**src/rtl/drca_issuer_pkg.sv**
```systemverilog
// drca_issuer_pkg: shared FSM state encoding and wait-budget derivation for the DRCA issuer
package drca_issuer_pkg;

    typedef enum logic [1:0] {
        IDLE   = 2'd0,
        LAUNCH = 2'd1,
        WAIT   = 2'd2,
        HOLD   = 2'd3
    } state_t;

    // Worst-case wait cycles: one launch cycle plus enough cycles for a full-width carry chain
    function automatic int calc_w_max(input int n, input int chain_bits);
        return 1 + (n + chain_bits - 1) / chain_bits;
    endfunction

endpackage

```
**src/rtl/drca_issuer_prop_run_len.sv**
```systemverilog
// prop_run_len: longest run of consecutive ones in a propagate vector (combinational)
//   p       in  N    propagate vector from the DRCA
//   run_len out RW   length of the longest run of ones, 0..N
module prop_run_len #(
    parameter int N = 8,
    localparam int RW = $clog2(N + 1)
) (
    input  logic [N-1:0]  p,
    output logic [RW-1:0] run_len
);

    logic [RW-1:0] run;

    always_comb begin
        run     = '0;
        run_len = '0;
        for (int i = 0; i < N; i++) begin
            run     = p[i] ? run + RW'(1) : '0;
            run_len = (run > run_len) ? run : run_len;
        end
    end

endmodule

```
**src/rtl/drca_issuer.sv**
```systemverilog
// drca_issuer: holds operands on a DRCA, waits only as long as the longest carry chain needs, returns S/Cout
//   clk, rst_n              clock, async active-low reset
//   in_valid/in_ready       operand request handshake; in_a, in_b, in_cin operands
//   out_valid/out_ready     result handshake; out_sum, out_cout result, out_cycles wait cycles used
//   drca_a/b/cin            registered operands driven to the DRCA; drca_enable DRCA enable
//   drca_s/cout/p           DRCA sum, carry out and propagate vector
module drca_issuer
    import drca_issuer_pkg::*;
#(
    parameter int N = 8,
    parameter int CHAIN_BITS = 4,
    localparam int W_MAX = calc_w_max(N, CHAIN_BITS),
    localparam int CW = $clog2(W_MAX + 1)
) (
    input  logic          clk,
    input  logic          rst_n,
    input  logic          in_valid,
    output logic          in_ready,
    input  logic [N-1:0]  in_a,
    input  logic [N-1:0]  in_b,
    input  logic          in_cin,
    output logic          out_valid,
    input  logic          out_ready,
    output logic [N-1:0]  out_sum,
    output logic          out_cout,
    output logic [CW-1:0] out_cycles,
    output logic [N-1:0]  drca_a,
    output logic [N-1:0]  drca_b,
    output logic          drca_cin,
    output logic          drca_enable,
    input  logic [N-1:0]  drca_s,
    input  logic          drca_cout,
    input  logic [N-1:0]  drca_p
);

    localparam int RW = $clog2(N + 1);

    state_t        state, state_nx;
    logic [CW-1:0] cnt;
    logic [RW-1:0] run_len;
    logic [CW-1:0] w;
    logic          accept;
    logic          capture;

    prop_run_len #(.N(N)) u_run (
        .p       (drca_p),
        .run_len (run_len)
    );

    // Ceiling is evaluated at integer width, so no intermediate can wrap before narrowing
    assign w = CW'(1 + (int'(run_len) + CHAIN_BITS - 1) / CHAIN_BITS);

    always_comb begin
        in_ready    = state == IDLE;
        out_valid   = state == HOLD;
        drca_enable = state == LAUNCH || state == WAIT;
        accept      = in_valid && in_ready;
        capture     = (state == LAUNCH && w == CW'(1)) || (state == WAIT && cnt == CW'(1));
        state_nx    = accept                  ? LAUNCH :
                      state == LAUNCH         ? (capture ? HOLD : WAIT) :
                      capture                 ? HOLD :
                      (out_valid && out_ready) ? IDLE : state;
    end

    always_ff @(posedge clk or negedge rst_n) begin
        if (!rst_n) begin
            state      <= IDLE;
            cnt        <= '0;
            out_sum    <= '0;
            out_cout   <= 1'b0;
            out_cycles <= '0;
            drca_a     <= '0;
            drca_b     <= '0;
            drca_cin   <= 1'b0;
        end else begin
            state <= state_nx;
            if (accept) begin
                drca_a   <= in_a;
                drca_b   <= in_b;
                drca_cin <= in_cin;
            end
            if (state == LAUNCH) begin
                cnt        <= w - CW'(1);
                out_cycles <= w;
            end else if (state == WAIT) begin
                cnt <= cnt - CW'(1);
            end
            if (capture) begin
                out_sum  <= drca_s;
                out_cout <= drca_cout;
            end
        end
    end

endmodule

```
**config.mk**
```make
export PLATFORM = asap7
export DESIGN_NAME = drca_issuer
export DESIGN_NICKNAME = d
export VERILOG_FILES = /design/src/rtl/drca_issuer_pkg.sv /design/src/rtl/drca_issuer_prop_run_len.sv /design/src/rtl/drca_issuer.sv
export SDC_FILE = /design/constraint.sdc
export NUM_CORES = 1
export LEC_CHECK = 0
export ABC_AREA = 1
export BUFFER_PORTS_ARGS = -buffer_cell BUFx2_ASAP7_75t_R
export CORE_ASPECT_RATIO = 0.7
export CORE_MARGIN = 1
export CORE_UTILIZATION = 35
export CORNER = BC
export DETAILED_ROUTE_END_ITERATION = 16
export GPL_TIMING_DRIVEN = 0
export HOLD_SLACK_MARGIN = 8.0
export PLACE_DENSITY_LB_ADDON = 0.15
export SYNTH_ARGS = -nofsm -noshare
export SYNTH_HDL_FRONTEND = slang
export SYNTH_SLANG_ARGS = --single-unit
```
**constraint.sdc**
```tcl
# times in ps, capacitances in fF
create_clock -name clk -period 340 [get_ports clk]
set_input_delay 68 -clock clk [delete_from_list [all_inputs] [get_ports clk]]
set_output_delay 68 -clock clk [all_outputs]
set_load 0.5 [all_outputs]
```
==> impl_metrics.ini, run 1 <==
[run_status]
failed_checks = setup timing
run_status = complete, but fails checks

[floorplan]
die-width_um = 13.8
core_region_area_sq_um = 95.4
boundaryPins = 69
die_h_um = 10.3
num_rows = 30
dieArea_sq_um = 142
initial_utilization_pct = 35.9

[final_layout]
antenna_cells = 0
most_common_library_cell_in_the_layout_ignoring_fill_and_taps = BUFx2_ASAP7_75t_R
final_layout_size_suffix_gt1_share_pct = 37.2
fin_util_pct = 48.3
final_net_count = 449
finalNonFillerCells = 471
layout.cells.most_common_list = 69 x BUFx2_ASAP7_75t_R, 55 x INVx1_ASAP7_75t_R, 40 x NOR2x1_ASAP7_75t_R
areaGrowthSynthToFinish_pct = 34.4

[route]
vias = 2678
wl_per_cell_um = 1.51
drcViolationCount = 0
detail-route-antenna-nets = 0
detailedRoute.firstPassIterationCount = 3
detailed_route_wire_length_um = 709
via_cell_ratio = 5.69
drt_iter0_markers = 41

[place]
sum_of_net_half_perimeters_after_detailed_placement_um = 535
number_of_port_buffers = 64
dp.cells = 439
finalWeightedCongestion = 0.510
setup_slack_after_placement_ps = -60.8

[setup_path]
cp_max_fo = 5
timing.critical_path.from_type = input port
worst-endpoint-arrival_ps = 372
endpoint_kind = register
critical_path_required_ps = 367
critPathKind = input port to register

[timing]
final_setup_violation_count = 11
timing.final.max_slew_violations = 0
worst_clock_skew_ps = 2.05
fin_hold_ws_ps = 39.0
rsz0062_at_grt = yes
slew-limit-headroom_pct = 62.3
timing_worst_slew_pin_value_ps = 121
finalWorstPathRequiredPeriod_ps = 345
layout_worst_path_cycle_share_pct = 101
post_route_setup_tns_ps = -49.4
timing.final.ws_setup_ps = -5.06
timing_hold_violations_final = 0
maximum_frequency_from_static_timing_analysis_mhz = 2900

[yosys]
syn_avg_cell_area_sq_um = 0.121
synthesis.area_sq_um = 34.2
postSynthCellCount = 284
synth-warning-count = 1
synth_sequential_area_ratio_pct = 35.4
synth.lib_cells_used.distinct = 26
yosys_register_bits = 32

[clock_network]
clockBufferDepth = 2
clk_root_buffer_cell = BUFx4_ASAP7_75t_R
h-tree-depth = 2
clk_latency_ps = 40
numCtsBuffers = 5
cts_sinks = 32
clk_pin_slew_ps = 14
tritoncts = built

[min_path]
hold_class = input port to register

[global_routing]
grtUsageTotal_pct = 6.12
grt_pass1_wl_um = 1140
first_global_vias = 2481
grt.overflow.total = 0
grt_max_degree = 33

[job]
max-cap-violations = 0

[pwr]
power.static_leakage_nw = 24.8
max-vdd-ir-drop_mv = 3.80
power-per-cell-area_nw_per_um2 = 19800
==> cell usage after synthesis, drive strengths merged <==
library cell,instances,area (sq um)
INV,61,2.76
NOR2,42,3.73
DFFASRHQN,32,12.1
NAND2,32,3.15
AO21,27,2.39
OAI21,22,2.57
AOI21,15,1.75
AND2,11,0.962
BUF,11,1.15
OA21,11,1.12
AND3,7,0.627
NAND3,4,0.642
OAI22,3,0.437
AOI22,2,0.292
XOR2,2,0.321
NOR3,1,0.160
TIEHI,1,0.0437
==> path summary, 6_finish.rpt <==
path	from	to	slack [ps]	depth (start not counted)
min	in_b[1]	drca_b[1]	39	2
min reg2reg	out_cycles[1]	out_cycles[1]	40	1
max in group asynchronous	rst_n	out_cycles[0]	270	1
min in group asynchronous	rst_n	drca_a[0]	39	1
max	drca_p[1]	out_sum[7]	-5	22
max reg2reg	state[1]	state[0]	129	9
==> critical path, cell delays in order <==
cell,delay (ps)
BUFx12f_ASAP7_75t_R,12
NAND2x2_ASAP7_75t_R,14
INVx3_ASAP7_75t_R,10
NAND2x2_ASAP7_75t_R,11
NAND2x2_ASAP7_75t_R,9
OAI21x1_ASAP7_75t_R,16
NOR2x1_ASAP7_75t_R,14
OAI21x1_ASAP7_75t_R,20
NAND2x1_ASAP7_75t_R,13
OAI21x1_ASAP7_75t_R,16
OAI21x1_ASAP7_75t_R,11
AOI21x1_ASAP7_75t_R,16
OAI21x1_ASAP7_75t_R,12
NAND2x1_ASAP7_75t_R,15
OAI21x1_ASAP7_75t_R,10
NOR2x1_ASAP7_75t_R,10
OAI21x1_ASAP7_75t_R,10
NOR2x1_ASAP7_75t_R,13
AOI21x1_ASAP7_75t_R,17
BUFx6f_ASAP7_75t_R,21
NAND2x2_ASAP7_75t_R,9
OA21x2_ASAP7_75t_R,17
==> cells by family (layout without fill, tap and decap cells) <==
logic type	Yosys count	after routing	synth area share [%]
xor+xnor	2	2	0.937
flops	32	32	35.4
buf+inv	72	168	11.4
compound gates	80	80	25.0
other cells	1	32	0.128
simple gates	97	97	27.1
==> per-layer routing <==
layer / global-route usage (%) / up-vias / routed length [um]
M7: 0 / - / 0
M6: 0 / 0 / 0
M5: 2.35 / 0 / 36
M4: 2.38 / 45 / 65
M3: 9.80 / 154 / 283
M2: 15.8 / 1383 / 324
M1: - / 1096 / -
==> layout make-up <==
class,count,area (sq um)
Tie cell,32,1.40
Inverter,61,2.78
Sequential cell,32,12.1
Multi-Input combinational cell,179,18.5
Fill cell,550,49.3
Timing Repair Buffer,89,7.04
Buffer,11,1.59
Tap cell,60,1.75
Clock buffer,7,0.816
==> power breakdown <==
part	total [mW]	switching [mW]	internal, mW
Clock	0.106	0.0470	0.0586
Sequential	0.309	0.0581	0.251
Combinational	0.496	0.229	0.267
==> registers in the layout, indices dropped and copies added, names as in the netlist <==
| signal | cells |
|---|---|
| drca_b | 8 |
| drca_a | 8 |
| drca_cin | 1 |
| state | 2 |
| cnt | 2 |
| out_sum | 8 |
| out_cycles | 2 |
| out_cout | 1 |
==> repair_timing <==
item,CTS,global route
pin swaps,28,26
setup endpoints to repair,11,13
resized for setup,10,4
gates cloned,1,1
setup buffers,16,8
hold buffers,0,0
==> through the flow <==
stage	instance area [sq um]	power (mW)
floorplan	36.0	0.645
global placement	42.4	0.766
detailed placement	42.4	0.769
CTS	45.2	0.900
global route	46.0	0.950
finish	46.0	0.910
Power figures use the tool's default switching activity.
==> run 2, diff against run 1 <==
--- a/config.mk
+++ b/config.mk
@@ -11,10 +11,10 @@
 export CORE_MARGIN = 1
 export CORE_UTILIZATION = 35
 export CORNER = BC
+export CTS_CLUSTER_DIAMETER = 30
 export DETAILED_ROUTE_END_ITERATION = 16
 export GPL_TIMING_DRIVEN = 0
 export HOLD_SLACK_MARGIN = 8.0
-export PLACE_DENSITY_LB_ADDON = 0.15
 export SYNTH_ARGS = -nofsm -noshare
 export SYNTH_HDL_FRONTEND = slang
 export SYNTH_SLANG_ARGS = --single-unit
==> run 2 against run 1 <==
The flow still finishes with violations (setup timing); sequential share of layout area increased by 0.83 points; final cell count decreased by 2.3%; clock power increased by 4%; total power decreased by 2.9%; fmax about the same; critical path type unchanged; highest routed layer unchanged.
==> impl_metrics.ini, run 2 (synthesized netlist as in run 1, its figures left out) <==
[run_status]
run_status = complete, but fails checks
failed_checks = setup timing

[setup_path]
cp_slowest_cell = BUFx3_ASAP7_75t_R
critical_path_required_ps = 367
cpLargestDelayFamily = compound AO/OA/AOI/OAI gates
critPathKind = input port to register
path_cells = BUFx12f > INVx3 > OAI21x1 > BUFx6f > NOR2x1 > NOR2x1 > NAND2x1 > AOI21x1 > OAI21x1 > NAND2x1 > OAI21x1 > INVx2 > OAI21x1 > AOI21x1 > OAI21x1 > NAND2x1 > OAI21x1 > NAND2x1 > AOI21x1 > NOR2x1 > AOI21x1 > BUFx3 > NAND3x1 > AOI21x1
timing.critical_path.buf_inv = 5
worst-endpoint-arrival_ps = 372
worst_path_most_repeated_cell = OAI21x1_ASAP7_75t_R
cp_max_fo = 10
endpoint_kind = register
timing.critical_path.slowest_cell_delay_ps = 23
timing.critical_path.from_type = input port

[timing]
slew-limit-headroom_pct = 65.2
finalWorstPathRequiredPeriod_ps = 345
timing_hold_violations_final = 0
post_route_setup_tns_ps = -39.8
timing_worst_slew_pin_value_ps = 111
rsz0062_at_grt = yes
final_setup_violation_count = 10
layout_worst_path_cycle_share_pct = 101
worst_clock_skew_ps = 1.90
timing.final.max_slew_violations = 0
maximum_frequency_from_static_timing_analysis_mhz = 2900
timing.final.ws_setup_ps = -4.95

[final_layout]
antenna_cells = 0
most_common_library_cell_in_the_layout_ignoring_fill_and_taps = BUFx2_ASAP7_75t_R
final_layout_size_suffix_gt1_share_pct = 34.0
stdcell_area_sq_um = 44.6
layout.cells.most_common_list = 69 x BUFx2_ASAP7_75t_R, 56 x INVx1_ASAP7_75t_R, 40 x NOR2x1_ASAP7_75t_R
final_net_count = 437
reg.largest.list = drca_a (8), drca_b (8), out_sum (8)
areaGrowthSynthToFinish_pct = 30.3
filler_cell_count = 537

[clock_network]
clockBufferDepth = 2
cts_sinks = 32
tritoncts = built
clk_latency_ps = 40
h-tree-depth = 2
clk_pin_slew_ps = 16
clk_root_buffer_cell = BUFx4_ASAP7_75t_R
numCtsBuffers = 5

[floorplan]
initial_utilization_pct = 35.9
core_region_area_sq_um = 95.4
num_rows = 30
die_h_um = 10.3
dieArea_sq_um = 142
die-width_um = 13.8
boundaryPins = 69

[pwr]
power-per-cell-area_nw_per_um2 = 19800
max-vdd-ir-drop_mv = 4.04
power.static_leakage_nw = 23.4
totalPowerFinal_mw = 0.884

[global_routing]
grtUsageTotal_pct = 5.87
grt.overflow.total = 0
grt_max_degree = 33
grt_pass1_wl_um = 1100
first_global_vias = 2439

[place]
sum_of_net_half_perimeters_after_detailed_placement_um = 530
number_of_port_buffers = 64
finalWeightedCongestion = 0.520
place_area_sq_um = 42.4

[route]
detailed_route_wire_length_um = 669
via_cell_ratio = 5.70
drt_iter0_markers = 41
detail-route-antenna-nets = 0
wl_m2_um = 290
wl_per_cell_um = 1.45
drcViolationCount = 0
detailed_routed_wire_length_on_m3_um = 291
vias = 2624
m4_wirelength_um = 53
detailedRoute.firstPassIterationCount = 2

[job]
max-cap-violations = 0

[min_path]
hold_class = input port to register
-- run 2: cell types whose count changed in the layout (fill, tap and decap cells not counted) --
cell | before | now
BUFx3_ASAP7_75t_R | 25 | 13
NAND2x1_ASAP7_75t_R | 21 | 26
NAND2x2_ASAP7_75t_R | 11 | 6
BUFx12f_ASAP7_75t_R | 4 | 3
BUFx6f_ASAP7_75t_R | 3 | 4
INVx1_ASAP7_75t_R | 55 | 56
INVx2_ASAP7_75t_R | 4 | 3
INVx3_ASAP7_75t_R | 2 | 3
-- run 2: metrics by stage --
stage	hold slack, ps	util [%]	std cells	worst slack [ps]
floorplan	38.4	-	315	-31.2
CTS	38.1	46.6	458	-3.93
global route	36.4	46.8	460	-17.3
global placement	40.1	44.5	439	-56.4
detailed placement	39.6	44.5	439	-57.7
finish	38.4	46.8	460	-4.95
-- run 2: power by group --
part	internal [mW]	total, mW	switching (mW)
Sequential	0.251	0.305	0.0544
Clock	0.0601	0.110	0.0495
Combinational	0.249	0.469	0.220
Total	0.560	0.884	0.324
-- run 2: worst reg2reg max path: cells and delay by family (launching register included) --
kind / cells / stage delay (ps)
compound gates: 2 / 38
buf+inv: 4 / 84
simple gates: 2 / 35
flops: 1 / 39
-- run 2: per-layer routing --
layer | share of wire (%) | track usage (%)
M3 | 43 | 10.5
M4 | 7.9 | 2.35
M7 | 0 | 0
M2 | 43 | 13.9
M6 | 0 | 0
M5 | 5.1 | 2.09
-- run 2: cell type report --
type,count,area [sq um],share of cell area (%)
plain buffers,11,1.53,3.43
clock buffers,7,0.816,1.83
clock inverters,1,0.0729,0.163
inverters,61,2.77,6.21
multi-input cells,179,18.2,40.8
flip-flops and latches,32,12.1,27.2
well taps,60,1.75,3.92
tie cells,32,1.40,3.14
repair buffers,77,5.93,13.3
-- run 2: repair_timing --
item,CTS,global route
hold endpoints to repair,0,0
hold buffers,0,0
setup buffers,10,2
endpoints found under the setup margin,11,11
pin swaps,5,5
cloned,1,0
resized for setup,5,0
-- run 2: path summary, 6_finish.rpt --
kind,from,endpoint,slack [ps],depth (start not counted)
max reg2reg,state[1],out_sum[3],131,8
min,in_a[3],drca_a[3],38,2
min reg2reg,out_cycles[1],out_cycles[1],40,1
max,drca_p[1],state[1],-5,24
max in group asynchronous,rst_n,drca_b[7],272,1
min in group asynchronous,rst_n,drca_a[3],40,1
==> run 3, diff against run 2 <==
--- a/config.mk
+++ b/config.mk
@@ -7,14 +7,17 @@
 export LEC_CHECK = 0
 export ABC_AREA = 1
 export BUFFER_PORTS_ARGS = -buffer_cell BUFx2_ASAP7_75t_R
+export CELL_PAD_IN_SITES_DETAIL_PLACEMENT = 1
+export CELL_PAD_IN_SITES_GLOBAL_PLACEMENT = 2
 export CORE_ASPECT_RATIO = 0.7
-export CORE_MARGIN = 1
-export CORE_UTILIZATION = 35
+export CORE_UTILIZATION = 30
 export CORNER = BC
 export CTS_CLUSTER_DIAMETER = 30
 export DETAILED_ROUTE_END_ITERATION = 16
 export GPL_TIMING_DRIVEN = 0
 export HOLD_SLACK_MARGIN = 8.0
+export PLACE_DENSITY_LB_ADDON = 0.1
+export SETUP_SLACK_MARGIN = 5.0
 export SYNTH_ARGS = -nofsm -noshare
 export SYNTH_HDL_FRONTEND = slang
 export SYNTH_SLANG_ARGS = --single-unit
==> run 3 against run 2 <==
The flow still finishes with violations (setup timing); first-iteration DRC count shrank 4.9%; clock skew grew 0.10 ps; setup slack lost 3.3 ps; clock power is essentially flat; critical path depth shrank 1; utilization shrank 3.9 points; cell area grew 5.4%; non-clock buffer count grew 14; global-route usage grew 0.19 points; fmax shrank 0.95%; die area grew 14%.
==> impl_metrics.ini, run 3 (synthesized netlist as in run 1, its figures left out) <==
[run_status]
run_status = complete, but fails checks
failed_checks = setup timing

[setup_path]
reg2reg_setup_slack_ps = 130
cp_max_fo = 6
worstRegToRegCells = 9
critical_path_required_ps = 367
timing.critical_path.from_type = input port
critPathKind = input port to register
worst_flop_to_flop_path_endpoint = out_sum[1]
endpoint_kind = register
worst-endpoint-arrival_ps = 376
critical_path.reg2reg.startpoint = state[1]

[final_layout]
reg.largest.list = drca_a (8), drca_b (8), out_sum (8)
fin_util_pct = 42.9
most_common_library_cell_in_the_layout_ignoring_fill_and_taps = BUFx2_ASAP7_75t_R
final_layout_size_suffix_gt1_share_pct = 38.9
antenna_cells = 0
areaGrowthSynthToFinish_pct = 37.3
layout.cells.most_common_list = 69 x BUFx2_ASAP7_75t_R, 55 x INVx1_ASAP7_75t_R, 40 x NOR2x1_ASAP7_75t_R
final_net_count = 451

[pwr]
power.static_leakage_nw = 25.7
power-per-cell-area_nw_per_um2 = 19600
max-vdd-ir-drop_mv = 3.43

[timing]
fin_hold_ws_ps = 38.5
timing_hold_violations_final = 0
layout_worst_path_cycle_share_pct = 102
finalWorstPathRequiredPeriod_ps = 348
maximum_frequency_from_static_timing_analysis_mhz = 2870
worst_clock_skew_ps = 2.00
rsz0062_at_grt = yes
post_route_setup_tns_ps = -69.9
timing_worst_slew_pin_value_ps = 108
final_setup_violation_count = 11
timing.final.ws_setup_ps = -8.27
timing.final.max_slew_violations = 0
slew-limit-headroom_pct = 66.3

[clock_network]
clk_latency_ps = 41
cts.hold.buffers_added = 0
cts_sinks = 32
clk_root_buffer_cell = BUFx4_ASAP7_75t_R
h-tree-depth = 2
numCtsBuffers = 5
clk_pin_slew_ps = 15
tritoncts = built
clockBufferDepth = 2

[min_path]
min_from = in_a[6]
worstHoldEndpoint = drca_a[6]
worstHoldPathCells = 2
hold_class = input port to register

[global_routing]
grtUsageTotal_pct = 6.06
grt_max_degree = 33
first_global_vias = 2623
grt_pass1_wl_um = 1260
grt.overflow.total = 0

[floorplan]
dieArea_sq_um = 162
boundaryPins = 69
core_region_area_sq_um = 110
initial_utilization_pct = 31.2
die_h_um = 10.9
die-width_um = 14.8
num_rows = 32

[route]
detailedRoute.firstPassIterationCount = 2
vias = 2670
detail-route-antenna-nets = 0
drcViolationCount = 0
wl_per_cell_um = 1.64
drt_iter0_markers = 39
detailed_route_wire_length_um = 786
via_cell_ratio = 5.59

[job]
max-cap-violations = 0

[place]
number_of_port_buffers = 64
finalWeightedCongestion = 0.516
sum_of_net_half_perimeters_after_detailed_placement_um = 609
setup_slack_after_placement_ps = -62.1
[run 3: metal layers]
layer  GRT usage, %  wire length (um)  share of wire (%)
M3             10.1               322                 41
M5             1.64                32                4.1
M2             15.9               377                 48
M7                0                 0                  0
M4             2.44                54                6.9
M6                0                 0                  0
[run 3: power by group]
part	leakage (nW)	total, mW	internal [mW]	switching, mW
clock network	0.701	0.110	0.0601	0.0497
registers	3.77	0.310	0.251	0.0592
logic	21.2	0.501	0.268	0.233
total	25.7	0.920	0.579	0.342
[run 3: worst max path at each step]
stage / startpoint / end / depth (start not counted)
after floorplan: drca_p[3] / out_sum[1] / 22
after global placement: drca_p[4] / out_sum[5] / 22
after detailed placement: drca_p[4] / out_sum[2] / 22
after CTS: drca_p[1] / out_sum[4] / 22
after global routing: drca_p[1] / out_sum[6] / 23
final: drca_p[0] / out_sum[1] / 23
[run 3: cell type report]
class | instances | area [sq um]
clock buffer | 7 | 0.816
fill | 762 | 62.6
sequential | 32 | 12.1
multi-input combinational | 179 | 19.0
inverter | 61 | 2.78
tap | 64 | 1.87
timing repair buffer | 91 | 7.33
clock inverter | 1 | 0.0729
tie | 32 | 1.40
buffer | 11 | 1.59
[run 3: critical path: stages]
cell and delay, ps:
BUFx12f_ASAP7_75t_R 11, NAND2x2_ASAP7_75t_R 14, INVx3_ASAP7_75t_R 10, NAND2x2_ASAP7_75t_R 10
NAND2x2_ASAP7_75t_R 9, OAI21x1_ASAP7_75t_R 17, NOR2x1_ASAP7_75t_R 15, OAI21x1_ASAP7_75t_R 17
BUFx6f_ASAP7_75t_R 17, NAND3x2_ASAP7_75t_R 7, NAND2x2_ASAP7_75t_R 13, OAI21x1_ASAP7_75t_R 9
AOI21x1_ASAP7_75t_R 17, NOR2x1_ASAP7_75t_R 17, AOI21x1_ASAP7_75t_R 12, AOI21x1_ASAP7_75t_R 8
NOR2x1_ASAP7_75t_R 10, OAI21x1_ASAP7_75t_R 10, NOR2x1_ASAP7_75t_R 13, AOI21x1_ASAP7_75t_R 15
BUFx6f_ASAP7_75t_R 21, NAND2x2_ASAP7_75t_R 10, OA21x2_ASAP7_75t_R 16
[run 3: what timing repair did]
item	in CTS	in global routing
pin swaps	23	22
gates resized for setup	9	9
setup endpoints to repair	11	13
gates cloned	1	0
setup buffers	15	13
[run 3: stage by stage]
step | total power [mW] | area, sq um | std cells
final | 0.920 | 47.0 | 478
after global routing | 0.964 | 47.0 | 478
after CTS | 0.915 | 45.3 | 467
after detailed placement | 0.772 | 42.5 | 443
after global placement | 0.770 | 42.5 | 443
after floorplan | 0.645 | 36.0 | 315
